## src/rtl/line_arbiter_if.sv

```systemverilog
// ---------------------------------------------------------------------------
// line_arbiter_if
// Bundles every signal of the line arbiter: the I-cache miss port, the D-cache
// miss/writeback port and the LLC-side port toward the cacheline adaptor.
//   slave  : the arbiter's view (cache requests and adaptor response in,
//            cache responses and adaptor request out)
//   master : the environment's view (caches + adaptor), directions reversed
// Parameters: LINE_W line width in bits, ADDR_W address width.
// ---------------------------------------------------------------------------
interface line_arbiter_if #(
   parameter int LINE_W = 256,
   parameter int ADDR_W = 32
);
   // I-cache side
   logic [ADDR_W-1:0] i_address;
   logic              i_read;
   logic [LINE_W-1:0] i_line_o;
   logic              i_resp;
   // D-cache side
   logic [ADDR_W-1:0] d_address;
   logic              d_read;
   logic              d_write;
   logic [LINE_W-1:0] d_line_i;
   logic [LINE_W-1:0] d_line_o;
   logic              d_resp;
   // adaptor side
   logic [ADDR_W-1:0] address_o;
   logic              read_o;
   logic              write_o;
   logic [LINE_W-1:0] line_o;
   logic [LINE_W-1:0] line_i;
   logic              resp_i;

   modport slave (
      input  i_address, i_read, d_address, d_read, d_write, d_line_i,
             line_i, resp_i,
      output i_line_o, i_resp, d_line_o, d_resp,
             address_o, read_o, write_o, line_o
   );

   modport master (
      output i_address, i_read, d_address, d_read, d_write, d_line_i,
             line_i, resp_i,
      input  i_line_o, i_resp, d_line_o, d_resp,
             address_o, read_o, write_o, line_o
   );
endinterface

```

## src/rtl/line_arbiter.sv

```systemverilog
// ---------------------------------------------------------------------------
// line_arbiter
// Round-robin arbiter between the I-cache (read-only) and D-cache (read/write)
// line miss ports, feeding the single LLC-side port of the cacheline adaptor.
// The winning request's line-aligned address and write line are registered
// and held until the adaptor answers; returned read lines are captured into
// one buffer that feeds both caches, and a one-cycle resp goes to the winner.
// Ports:
//   clk      clock, all state on the rising edge
//   reset_n  asynchronous active-low reset
//   bus      line_arbiter_if.slave (cache ports in/out, adaptor port out/in)
// Every output is a flop; there is no combinational input->output path.
// ---------------------------------------------------------------------------
module line_arbiter #(
   parameter int LINE_W = 256,
   parameter int ADDR_W = 32,
   parameter int OFFS_W = 5
) (
   input  logic          clk,
   input  logic          reset_n,
   line_arbiter_if.slave bus
);

   typedef enum logic [1:0] {IDLE, RD, WR, RET} state_e;

   state_e            state_q, state_d;
   logic              last_d_q, last_d_d;   // 1: D served last / currently granted
   logic [ADDR_W-1:0] addr_q, addr_d;
   logic [LINE_W-1:0] wline_q, wline_d;
   logic [LINE_W-1:0] rline_q, rline_d;
   logic              read_q, read_d;
   logic              write_q, write_d;
   logic              i_resp_q, i_resp_d;
   logic              d_resp_q, d_resp_d;

   logic              d_req, i_req, pick_d;
   logic [ADDR_W-1:0] i_aligned, d_aligned;

   assign i_aligned = {bus.i_address[ADDR_W-1:OFFS_W], {OFFS_W{1'b0}}};
   assign d_aligned = {bus.d_address[ADDR_W-1:OFFS_W], {OFFS_W{1'b0}}};

   always_comb begin
      state_d  = state_q;
      last_d_d = last_d_q;
      addr_d   = addr_q;
      wline_d  = wline_q;
      rline_d  = rline_q;
      read_d   = read_q;
      write_d  = write_q;
      i_resp_d = 1'b0;
      d_resp_d = 1'b0;
      d_req    = bus.d_read | bus.d_write;
      i_req    = bus.i_read;
      // On a tie D wins only if I was served last.
      pick_d   = d_req & (~i_req | ~last_d_q);

      unique case (state_q)
         IDLE: begin
            if (d_req | i_req) begin
               last_d_d = pick_d;
               addr_d   = pick_d ? d_aligned : i_aligned;
               // A D request with both read and write set is treated as a write.
               if (pick_d & bus.d_write) begin
                  wline_d = bus.d_line_i;
                  write_d = 1'b1;
                  state_d = WR;
               end else begin
                  read_d  = 1'b1;
                  state_d = RD;
               end
            end
         end
         RD: begin
            if (bus.resp_i) begin
               read_d   = 1'b0;
               rline_d  = bus.line_i;
               // Responses are launched here so they are visible during RET.
               i_resp_d = ~last_d_q;
               d_resp_d = last_d_q;
               state_d  = RET;
            end
         end
         WR: begin
            if (bus.resp_i) begin
               write_d  = 1'b0;
               i_resp_d = ~last_d_q;
               d_resp_d = last_d_q;
               state_d  = RET;
            end
         end
         RET:     state_d = IDLE;
         default: state_d = IDLE;
      endcase
   end

   always_ff @(posedge clk or negedge reset_n) begin
      if (!reset_n) begin
         state_q  <= IDLE;
         last_d_q <= 1'b0;
         addr_q   <= '0;
         wline_q  <= '0;
         rline_q  <= '0;
         read_q   <= 1'b0;
         write_q  <= 1'b0;
         i_resp_q <= 1'b0;
         d_resp_q <= 1'b0;
      end else begin
         state_q  <= state_d;
         last_d_q <= last_d_d;
         addr_q   <= addr_d;
         wline_q  <= wline_d;
         rline_q  <= rline_d;
         read_q   <= read_d;
         write_q  <= write_d;
         i_resp_q <= i_resp_d;
         d_resp_q <= d_resp_d;
      end
   end

   assign bus.address_o = addr_q;
   assign bus.read_o    = read_q;
   assign bus.write_o   = write_q;
   assign bus.line_o    = wline_q;
   assign bus.i_line_o  = rline_q;
   assign bus.d_line_o  = rline_q;
   assign bus.i_resp    = i_resp_q;
   assign bus.d_resp    = d_resp_q;

endmodule

```

## src/flat_wrapper.sv

```systemverilog
// flat-port wrapper written by rule: the top's interface ports become plain ports
module line_arbiter_flat 
#(
   parameter int LINE_W = 256,
   parameter int ADDR_W = 32,
   parameter int OFFS_W = 5
)
  (clk, reset_n, bus_i_address, bus_i_read, bus_d_address, bus_d_read, bus_d_write, bus_d_line_i, bus_line_i, bus_resp_i, bus_i_line_o, bus_i_resp, bus_d_line_o, bus_d_resp, bus_address_o, bus_read_o, bus_write_o, bus_line_o);
  line_arbiter_if #(.LINE_W(LINE_W), .ADDR_W(ADDR_W)) bus_i ();
  input  logic clk;
  input  logic reset_n;
  input wire logic [$bits(bus_i.i_address)-1:0] bus_i_address;
  input wire logic [$bits(bus_i.i_read)-1:0] bus_i_read;
  input wire logic [$bits(bus_i.d_address)-1:0] bus_d_address;
  input wire logic [$bits(bus_i.d_read)-1:0] bus_d_read;
  input wire logic [$bits(bus_i.d_write)-1:0] bus_d_write;
  input wire logic [$bits(bus_i.d_line_i)-1:0] bus_d_line_i;
  input wire logic [$bits(bus_i.line_i)-1:0] bus_line_i;
  input wire logic [$bits(bus_i.resp_i)-1:0] bus_resp_i;
  output wire logic [$bits(bus_i.i_line_o)-1:0] bus_i_line_o;
  output wire logic [$bits(bus_i.i_resp)-1:0] bus_i_resp;
  output wire logic [$bits(bus_i.d_line_o)-1:0] bus_d_line_o;
  output wire logic [$bits(bus_i.d_resp)-1:0] bus_d_resp;
  output wire logic [$bits(bus_i.address_o)-1:0] bus_address_o;
  output wire logic [$bits(bus_i.read_o)-1:0] bus_read_o;
  output wire logic [$bits(bus_i.write_o)-1:0] bus_write_o;
  output wire logic [$bits(bus_i.line_o)-1:0] bus_line_o;
  assign bus_i.i_address = bus_i_address;
  assign bus_i.i_read = bus_i_read;
  assign bus_i.d_address = bus_d_address;
  assign bus_i.d_read = bus_d_read;
  assign bus_i.d_write = bus_d_write;
  assign bus_i.d_line_i = bus_d_line_i;
  assign bus_i.line_i = bus_line_i;
  assign bus_i.resp_i = bus_resp_i;
  assign bus_i_line_o = bus_i.i_line_o;
  assign bus_i_resp = bus_i.i_resp;
  assign bus_d_line_o = bus_i.d_line_o;
  assign bus_d_resp = bus_i.d_resp;
  assign bus_address_o = bus_i.address_o;
  assign bus_read_o = bus_i.read_o;
  assign bus_write_o = bus_i.write_o;
  assign bus_line_o = bus_i.line_o;
  line_arbiter #(.LINE_W(LINE_W), .ADDR_W(ADDR_W), .OFFS_W(OFFS_W)) u_core (.clk(clk), .reset_n(reset_n), .bus(bus_i));
endmodule
```

## config.mk

```make
export PLATFORM = asap7
export DESIGN_NAME = line_arbiter_flat
export DESIGN_NICKNAME = d
export VERILOG_FILES = /design/src/rtl/line_arbiter_if.sv /design/src/rtl/line_arbiter.sv /design/src/flat_wrapper.sv
export SDC_FILE = /design/constraint.sdc
export NUM_CORES = 1
export LEC_CHECK = 0
export BUFFER_PORTS_ARGS = -buffer_cell BUFx3_ASAP7_75t_R
export CAP_MARGIN = 10
export CELL_PAD_IN_SITES_DETAIL_PLACEMENT = 1
export CELL_PAD_IN_SITES_GLOBAL_PLACEMENT = 1
export CORE_AREA = 1 1 46.9 47.1
export CORNER = TC
export CTS_CLUSTER_DIAMETER = 10
export DETAILED_ROUTE_END_ITERATION = 12
export DIE_AREA = 0 0 47.9 48.1
export PLACE_DENSITY_LB_ADDON = 0.15
export SLEW_MARGIN = 20
export SYNTH_ARGS = -nofsm -noshare
export SYNTH_HDL_FRONTEND = slang
export SYNTH_SLANG_ARGS = --single-unit
```

## constraint.sdc

```tcl
# times in ps, capacitances in fF
create_clock -name clk -period 502 [get_ports clk]
set_input_delay 100.4 -clock clk [delete_from_list [all_inputs] [get_ports clk]]
set_output_delay 100.4 -clock clk [all_outputs]
set_load 5 [all_outputs]
```

==> metrics.txt, run 1 <==
sequential power share=0.256; cell family with most CP delay=buffers and inverters; fin crit share=0.7138; max-cap check violation count=0; top sig layer=M6; DRC=0; share of cells above drive strength 1=0.4439; final setup TNS=0 ps; Worst Hold Class=in -> async; vias in the first global route=28030; internal power=5.021 mW; die footprint=2304 um^2; area grow syn2layout=41.85%; # setup viols final=0; FP Rows=170; DR iter-0 viols=509; clock tree buffer depth=3; kind of critical path=reg -> reg; RSZ-0062 raised after global routing=no; CP max stage delay=62 ps; crit start category=register; Critical Path AT=428 ps; WL M2=6.018 mm; top cells by count, synth=DFFASRHQNx1 (546), INVx1 (546), AO21x1 (462); Non-Filler Instances=4736; Min Hold Slack=28.99 ps; critical path's slowest cell=DFFASRHQNx1; CTS H-tree lvls=2; Pwr per Cell Area=17030 nW/um^2; CTS Buf Count=47; drt wl/cell=3.620 um; FF-to-FF setup slack=144 ps; core box area=2104 um^2; final WL=17.14 mm; clock slew at reported path FFs=14 ps; Tmin final=358.3 ps; Rel. slew slack=0.3847; sequential area share after synthesis=0.5604; Cells after DPL=4649; Max Slew Vio Count=0; gp weighted congestion=0.5853; GRT Util Overall=0.08587; I/O Buffers=1370; outcome=completed; Buf/Inv on CP=2; R2R depth=5; RR Endpoint=u_core.bus.line_o[61]; Layout fillers=10900; worst slew pin tran=196.9 ps; first-pass GRT wire length=22.73 mm; Pre-antenna DRT Iters=4; Layout Nets=4855; CP Cell Sequence=BUFx3 > OA21x2 > BUFx10 > AND3x1 > AO21x2; switching part of the total=0.4374; ANT nets after route=0; root buffer cell=BUFx16f; post-DP HPWL=13.71 mm; CTS Sinks=546; Gate power share=0.562; VDD IR max=3.755 mV; P_sw=3.903 mW; Hold Fails Final Rpt=0; via count=30160; syn avg cell area=0.1384 um^2; Antenna Cells=0; M3 wire length=6.856 mm; FFs w/ async S/R, synth=1.000; Worst-Skew Late Latency=92 ps; Die Ht=48.10 um; IO Count=1386; Starting Density=0.1755; synth top area cells=DFFASRHQNx1 (56%), AO21x1 (11%), INVx1 (6.5%); share of the synthesized area in the top cell type=0.5604; total grt overflow=0; largest net degree at the start of global routing=97; Fmax achieved=2.791 GHz; synthesized cell area=369.4 um^2; Clock Skew=10.73 ps; dominant synthesized flop cell=DFFASRHQNx1; area leader, netlist=DFFASRHQNx1; Setup Buffers After CTS=0; synthesized flop and latch total=546; Max FO, Critical Path=96; leakage=413.0 nW; Critical Path RT=571 ps; M4 wire len=2.397 mm; Reg2Reg Launch Point=u_core.last_d_q; Die Span X=47.90 um; Hold Buf Count CTS=1; post_cts resized=0; placed instance area=497.7 um^2; vias per inst=6.369; final instance area=523.9 um^2; Post-Syn Instances=2669; Total Power=8.925 mW; Netlist cell types=26; CTS tree=done; Worst setup EP type=register; Clock Power Share=0.182; Ys Warns=1
## stage by stage
stage,setup slack [ps],util
6_report,143.7,0.2490
3_3_place_gp,124.0,0.2365
3_5_place_dp,120.9,0.2365
2_1_floorplan,243.0,-
5_1_grt,128.5,0.2490
4_1_cts,133.1,0.2490
## logic make-up (layout without fill, tap and decap cells)
logic type / after synthesis / count (layout) / synth area share
flops: 546 / 546 / 0.5604
compound gates: 605 / 605 / 0.1507
other cells: 2 / 551 / 0.0002368
simple gates: 549 / 549 / 0.1307
buf+inv: 967 / 2059 / 0.1579
## placed cells by master (no fill, tap or decap), drive strengths merged, types with 2 or more instances in the layout
cell type	instances
BUF	1480
OA21	31
AO21	539
DFFASRHQN	546
AND3	258
OAI21	3
TIELO	5
TIEHI	546
INV	573
CKINVDC	6
OR2	3
AND2	257
NAND2	28
OR3	2
OA211	30
## per-layer routing
metal,GRT usage,up-vias
M3,0.1461,2058
M1,-,10630
M5,0.05327,4
M4,0.06339,964
M2,0.1680,16510
M6,0,0
M7,0,-
## power by group through the flow
stage / registers [mW] / clock network (mW) / logic (mW)
floorplan: 2.29 / 0 / 3.49
global placement: 2.31 / 0 / 5.09
detailed placement: 2.31 / 0 / 5.08
CTS: 2.29 / 1.66 / 5.10
global route: 2.31 / 1.70 / 5.23
finish: 2.28 / 1.63 / 5.02
## registers in the layout, summed over array words and instances, names as in the netlist
name and count:
u_core.bus.write_o 1, u_core.bus.line_o 256, u_core.bus.read_o 1, u_core.bus.d_resp 1, u_core.state_q 2, u_core.bus.i_resp 1
u_core.last_d_q 1, u_core.bus.d_line_o 256, u_core.bus.address_o 27
## worst max-delay path by stage
stage / start / end / slack (ps) / depth (start not counted)
2_1_floorplan: bus_d_read / u_core.bus.address_o[22] / 243 / 6
3_3_place_gp: bus_resp_i / u_core.bus.d_line_o[231] / 124 / 6
3_5_place_dp: bus_resp_i / u_core.bus.d_line_o[231] / 121 / 6
4_1_cts: u_core.state_q[1] / u_core.bus.d_line_o[231] / 133 / 5
5_1_grt: u_core.state_q[1] / u_core.bus.d_line_o[231] / 129 / 5
6_report: u_core.last_d_q / u_core.bus.line_o[61] / 144 / 5
## cell type report
| class | count | area (um^2) | area share |
|---|---|---|---|
| clock inverters | 30 | 4.607 | 0.008794 |
| multi-input cells | 1154 | 104.0 | 0.1984 |
| clock buffers | 56 | 21.59 | 0.04121 |
| tie cells | 551 | 24.10 | 0.04600 |
| repair buffers | 1424 | 126.2 | 0.2409 |
| inverters | 549 | 24.06 | 0.04592 |
| well taps | 426 | 12.42 | 0.02371 |
| flip-flops and latches | 546 | 207.0 | 0.3950 |
No activity file was read; power rests on OpenSTA's default activity.
==> run 2: changes to the inputs <==
--- a/config.mk
+++ b/config.mk
@@ -5,15 +5,16 @@
 export SDC_FILE = /design/constraint.sdc
 export NUM_CORES = 1
 export LEC_CHECK = 0
+export ABC_AREA = 1
 export BUFFER_PORTS_ARGS = -buffer_cell BUFx3_ASAP7_75t_R
 export CAP_MARGIN = 10
 export CELL_PAD_IN_SITES_DETAIL_PLACEMENT = 1
 export CELL_PAD_IN_SITES_GLOBAL_PLACEMENT = 1
-export CORE_AREA = 1 1 46.9 47.1
+export CORE_AREA = 1 1 47 47.2
 export CORNER = TC
 export CTS_CLUSTER_DIAMETER = 10
 export DETAILED_ROUTE_END_ITERATION = 12
-export DIE_AREA = 0 0 47.9 48.1
+export DIE_AREA = 0 0 48 48.2
 export PLACE_DENSITY_LB_ADDON = 0.15
 export SLEW_MARGIN = 20
 export SYNTH_ARGS = -nofsm -noshare
==> constraint.sdc (replaced) <==
# times in ps, capacitances in fF
create_clock -name clk -period 329 [get_ports clk]
set_input_delay 65.8 -clock clk [delete_from_list [all_inputs] [get_ports clk]]
set_output_delay 65.8 -clock clk [all_outputs]
set_load 5 [all_outputs]
==> run 2 against run 1 <==
Net effect:
- final cell count up 29%
- register-to-register slack worse by 110 ps
- via count up 16%
- die area up 0.42%
- global-route usage about the same
- combinational power up 67%
- hold slack worse by 20 ps
- sequential share of layout area down 7.1 points
==> metrics.txt, run 2 <==
syn avg cell area=0.1357 um^2; register area=207.0 um^2; final WL=16.93 mm; Max FO, Critical Path=63; fin crit share=0.9094; worst slew pin tran=196.3 ps; Tmin final=299.2 ps; Critical Path RT=398 ps; DRC=0; Max Slew Vio Count=0; post_cts resized=0; CP Launch Point=u_core.state_q[0]; root buffer cell=BUFx16f; Reg2Reg Launch Point=u_core.state_q[0]; RR Endpoint=u_core.bus.line_o[134]; Pwr per Cell Area=23280 nW/um^2; gp weighted congestion=0.5773; vias in the first global route=34160; core box area=2109 um^2; dominant synthesized flop cell=DFFASRHQNx1; post-synthesis simple-gate area fraction=0.1352; CTS H-tree lvls=2; die footprint=2314 um^2; crit start category=register; synth top area cells=DFFASRHQNx1 (53%), OAI21x1 (17%), NAND2x1 (12%); Worst setup EP type=register; CTS Sinks=546; outcome=completed; vias per inst=5.744; commonest non-fill, non-tap cell in the layout=BUFx3; R2R depth=7; CTS tree=done; Layout fillers=12350; Adder-Cell Fraction of Synth Area=0; post-synthesis compound-gate area fraction=0.1706; share of the synthesized area in the top cell type=0.5256; leakage=492.2 nW; VDD IR max=6.537 mV; largest net degree at the start of global routing=64; kind of critical path=reg -> reg; max-cap check violation count=0; clock tree buffer depth=3; count leader, synth=INVx1; top cells by count, synth=INVx1 (805), OAI21x1 (570), DFFASRHQNx1 (546), NAND2x1 (546), BUFx2 (331); share of cells above drive strength 1=0.4618; Pre-antenna DRT Iters=4; Rel. slew slack=0.3866; Worst-Skew Late Latency=92 ps; Worst Hold Class=in -> reg; most frequent cells in the layout=BUFx3 (1402), BUFx2 (1065), INVx1 (805), OAI21x1 (570); FP Rows=170; IO Count=1386; GRT Util Overall=0.08622; DR iter-0 viols=364; xor and xnor area share after synthesis=0.0004073; Antenna Cells=0; Die Ht=48.20 um; main combinational cell family by area after synthesis=compound AO/OA/AOI/OAI gates; clock slew at reported path FFs=13 ps; CTS Buf Count=50; area leader, netlist=DFFASRHQNx1; synthesized cell area=393.8 um^2; I/O Buffers=1370; FFs w/ async S/R, synth=1.000; final setup TNS=0 ps; crit path to=u_core.bus.line_o[134]; RSZ-0062 raised after global routing=no; # setup viols final=0; drt wl/cell=2.772 um; Layout Nets=6221; Ys Warns=1; ANT nets after route=0; Critical Path AT=368 ps; Fmax achieved=3.342 GHz; sequential area share after synthesis=0.5256; Netlist cell types=21; Hold Fails Final Rpt=0; Total Power=14.86 mW; post-DP HPWL=14.03 mm; synthesized flop and latch total=546; total grt overflow=0; Post-Syn Instances=2902; via count=35070; Clock Skew=9.077 ps; area grow syn2layout=62.16%; first-pass GRT wire length=23.54 mm; combined area of the multi-input logic cells=120.6 um^2; FF-to-FF setup slack=30 ps; Starting Density=0.1867; Die Span X=48 um
-- run 2: cell types whose count changed in the layout (fill, tap and decap cells not counted), sizes merged, moves of 4 or more --
cell	previous run	this run
INV	573	830
AO21	539	1
NOR3	0	28
OA211	30	0
NAND2	28	547
OAI21	3	570
AOI21	0	4
OA21	31	0
AND3	258	3
CKINVDC	6	10
AND2	257	0
BUF	1480	2583
-- run 2: kinds of logic (layout without fill, tap and decap cells) --
logic type	count (synthesis)	count (layout)
XOR/XNOR	1	1
AO/OA/AOI/OAI	576	576
AND/OR/NAND/NOR	583	583
other	2	551
flip-flops	546	546
buffers and inverters	1194	3423
-- run 2: per-stage QoR --
| stage | hold slack, ps | setup slack [ps] | instances | area, um^2 | util |
|---|---|---|---|---|---|
| CTS | -20.73 | 13.54 | 6051 | 634.5 | 0.3008 |
| detailed placement | 56.65 | 29.08 | 4949 | 531.2 | 0.2518 |
| global placement | 56.24 | 29.78 | 4949 | 531.2 | 0.2518 |
| floorplan | 44.64 | 60.78 | 3451 | 417.8 | - |
| global route | 1.411 | 8.621 | 6106 | 638.5 | 0.3027 |
| finish | 8.802 | 29.81 | 6106 | 638.5 | 0.3027 |
-- run 2: repair_timing --
| item | 4_1_cts | 5_1_grt |
|---|---|---|
| hold endpoints to repair | 563 | 54 |
| hold buffers | 1009 | 55 |
| setup buffers | 0 | 0 |
-- run 2: worst max-delay path, cell delays in order (launching register included) --
cell,delay [ps]
DFFASRHQNx1,73
NAND2x1,27
INVx1,20
NAND2x2,27
BUFx6f,25
BUFx10,42
NAND2x1,22
OAI21x1,11
-- run 2: how the worst min path moves through the flow --
stage | start | end | cells past startpoint | slack, ps
after floorplan | reset_n | u_core.bus.address_o[10] | 0 | 45
after global placement | u_core.bus.d_line_o[92] | u_core.bus.d_line_o[92] | 1 | 56
after detailed placement | u_core.bus.d_line_o[151] | u_core.bus.d_line_o[151] | 1 | 57
after CTS | bus_line_i[233] | u_core.bus.d_line_o[233] | 3 | -21
after global routing | bus_i_address[5] | u_core.bus.address_o[5] | 4 | 1
final | bus_d_write | u_core.state_q[0] | 4 | 9
-- run 2: metal layers --
layer | GRT usage | routed length [um] | share of wire
M7 | 0 | 0 | 0
M6 | 0 | 7 | 0.00041
M5 | 0.03878 | 1370 | 0.081
M4 | 0.05277 | 2035 | 0.12
M3 | 0.1621 | 7430 | 0.44
M2 | 0.1734 | 6080 | 0.36
-- run 2: area by class of cell --
class / count / share of cell area
Timing Repair Buffer: 2523 / 0.3279
Sequential cell: 546 / 0.3241
Multi-Input combinational cell: 1160 / 0.1888
Inverter: 807 / 0.05533
Tie cell: 551 / 0.03774
Clock buffer: 60 / 0.03720
Tap cell: 426 / 0.01945
Clock inverter: 33 / 0.009407
-- run 2: power by group --
part	switching, mW	internal (mW)	leakage, nW
Sequential	0.506	3.27	92.5
Combinational	5.37	3.03	356
Clock	0.987	1.70	44.0
Total	6.86	8.00	492
==> run 3: changes to the inputs <==
--- a/config.mk
+++ b/config.mk
@@ -15,7 +15,7 @@
 export CTS_CLUSTER_DIAMETER = 10
 export DETAILED_ROUTE_END_ITERATION = 12
 export DIE_AREA = 0 0 48 48.2
-export PLACE_DENSITY_LB_ADDON = 0.15
+export PLACE_DENSITY = 0.48
 export SLEW_MARGIN = 20
 export SYNTH_ARGS = -nofsm -noshare
 export SYNTH_HDL_FRONTEND = slang
==> run 3 against run 2 <==
Net effect:
- sequential power about the same
- clock-buffer cell count up 1
- core utilization down 0.37 points
- maximum frequency down 5.2%
- sequential share of layout area up 0.40 points
- register-to-register slack worse by 16 ps
- die area unchanged
- clock skew up 1.7 ps
- via count down 0.32%
==> metrics.txt, run 3 (synthesis results as in run 2) <==
Rel. slew slack=0.5307; Hold Fails Final Rpt=0; largest net degree at the start of global routing=54; final setup TNS=0 ps; die footprint=2314 um^2; P_sw=6.746 mW; Max Slew Vio Count=0; CP Cell Sequence=NAND2x1 > INVx1 > NAND2x2 > BUFx6f > BUFx6f > NAND2x1 > OAI21x1; register area=207.0 um^2; internal power=7.816 mW; Antenna Cells=0; Critical Path RT=391 ps; VDD IR max=6.921 mV; max-cap check violation count=0; clock tree buffer depth=3; Starting Density=0.1867; vias in the first global route=34230; area grow syn2layout=60.19%; critical path's slowest cell=DFFASRHQNx1; CTS tree=done; Die Span X=48 um; outcome=completed; Worst-Skew Late Latency=92 ps; ANT nets after route=0; worst slew pin tran=150.2 ps; Buf/Inv on CP=3; # setup viols final=0; M3 wire length=7.288 mm; via count=34960; kind of critical path=reg -> reg; fin crit share=0.9588; root buffer cell=BUFx16f; I/O Buffers=1370; gp weighted congestion=0.5907; crit start category=register; Die Ht=48.20 um; IO Count=1386; Tmin final=315.5 ps; Clock Power Share=0.168; Pre-antenna DRT Iters=4; leakage=482.0 nW; WL M2=5.844 mm; final WL=16.45 mm; DR iter-0 viols=369; Gate power share=0.572; sequential power share=0.260; share of cells above drive strength 1=0.4558; clock slew at reported path FFs=15 ps; Pwr per Cell Area=23090 nW/um^2; Layout fillers=12190; Fmax achieved=3.170 GHz; drt wl/cell=2.722 um; CTS Buf Count=45; RSZ-0062 raised after global routing=yes; Worst setup EP type=register; CTS H-tree lvls=2; Layout Nets=6163; Max FO, Critical Path=46; switching part of the total=0.4632; vias per inst=5.785; combined area of the multi-input logic cells=120.6 um^2; Critical Path AT=377 ps; CTS Sinks=546; CP max stage delay=76 ps; first-pass GRT wire length=22.96 mm; total grt overflow=0; FP Rows=170; Worst Hold Class=in -> reg; most frequent cells in the layout=BUFx3 (1403), BUFx2 (1016), INVx1 (805), OAI21x1 (570); M4 wire len=2.016 mm; post-DP HPWL=13.63 mm; GRT Util Overall=0.08344; worst setup margin=13.55 ps; cell family with most CP delay=buffers and inverters; DRC=0; commonest non-fill, non-tap cell in the layout=BUFx3; Clock Skew=10.80 ps; core box area=2109 um^2; pre-CTS setup slack=20.36 ps; Min Hold Slack=2.746 ps
-- run 3: cell types whose count changed in the layout (fill, tap and decap cells not counted), sizes merged --
| cell | change |
|---|---|
| BUF | -52 |
| INV | -10 |
| CKINVDC | -1 |
-- run 3: stage by stage --
| stage | utilization | power [mW] | instances | instance area [um^2] |
|---|---|---|---|---|
| floorplan | - | 9.326 | 3451 | 417.8 |
| global placement | 0.2516 | 11.96 | 4949 | 530.7 |
| detailed placement | 0.2516 | 11.99 | 4949 | 530.7 |
| CTS | 0.2989 | 14.73 | 6039 | 630.5 |
| global route | 0.2990 | 15.10 | 6043 | 630.8 |
| finish | 0.2990 | 14.56 | 6043 | 630.8 |
-- run 3: final cells by class --
| type | instances | area share |
|---|---|---|
| tie cells | 551 | 0.03821 |
| clock inverters | 22 | 0.007096 |
| inverters | 807 | 0.05601 |
| flip-flops and latches | 546 | 0.3281 |
| repair buffers | 2470 | 0.3250 |
| well taps | 426 | 0.01969 |
| clock buffers | 61 | 0.03472 |
| multi-input cells | 1160 | 0.1912 |
-- run 3: metal layers --
metal / part of all wire / global-route usage / vias to the layer above
M7: 0 / 0 / -
M6: 0 / 0 / 0
M5: 0.079 / 0.03525 / 4
M4: 0.12 / 0.05146 / 867
M3: 0.44 / 0.1597 / 2111
M2: 0.36 / 0.1661 / 19020
M1: - / - / 12960
-- run 3: timing repair --
| item | CTS | global route |
|---|---|---|
| resized for setup | 0 | 0 |
| setup buffers | 0 | 1 |
| setup endpoints to repair | 0 | 19 |
| hold buffers | 1007 | 3 |
| hold endpoints to repair | 559 | 3 |
-- run 3: final timing paths --
check | startpoint | to | slack [ps] | cells past startpoint
max | u_core.state_q[1] | u_core.bus.line_o[163] | 14 | 7
min | bus_d_line_i[184] | u_core.bus.line_o[184] | 3 | 3
max reg2reg | u_core.state_q[1] | u_core.bus.line_o[163] | 14 | 7
min reg2reg | u_core.bus.d_line_o[41] | u_core.bus.d_line_o[41] | 56 | 1
max in group asynchronous | reset_n | u_core.bus.d_line_o[101] | 222 | 3
min in group asynchronous | reset_n | u_core.bus.line_o[17] | 31 | 3
-- run 3: power groups by stage --
stage                     logic [mW]  registers, mW  clock network, mW
after floorplan                 5.58           3.75                  0
after global routing            8.70           3.86               2.55
after detailed placement        8.14           3.85                  0
after global placement          8.12           3.84                  0
final                           8.33           3.79               2.44
after CTS                       8.44           3.81               2.48
-- run 3: worst register-to-register path, stage delays in order (launching register included) --
cell and delay, ps:
DFFASRHQNx1 76, NAND2x1 33, INVx1 22, NAND2x2 21
BUFx6f 23, BUFx6f 47, NAND2x1 51, OAI21x1 12
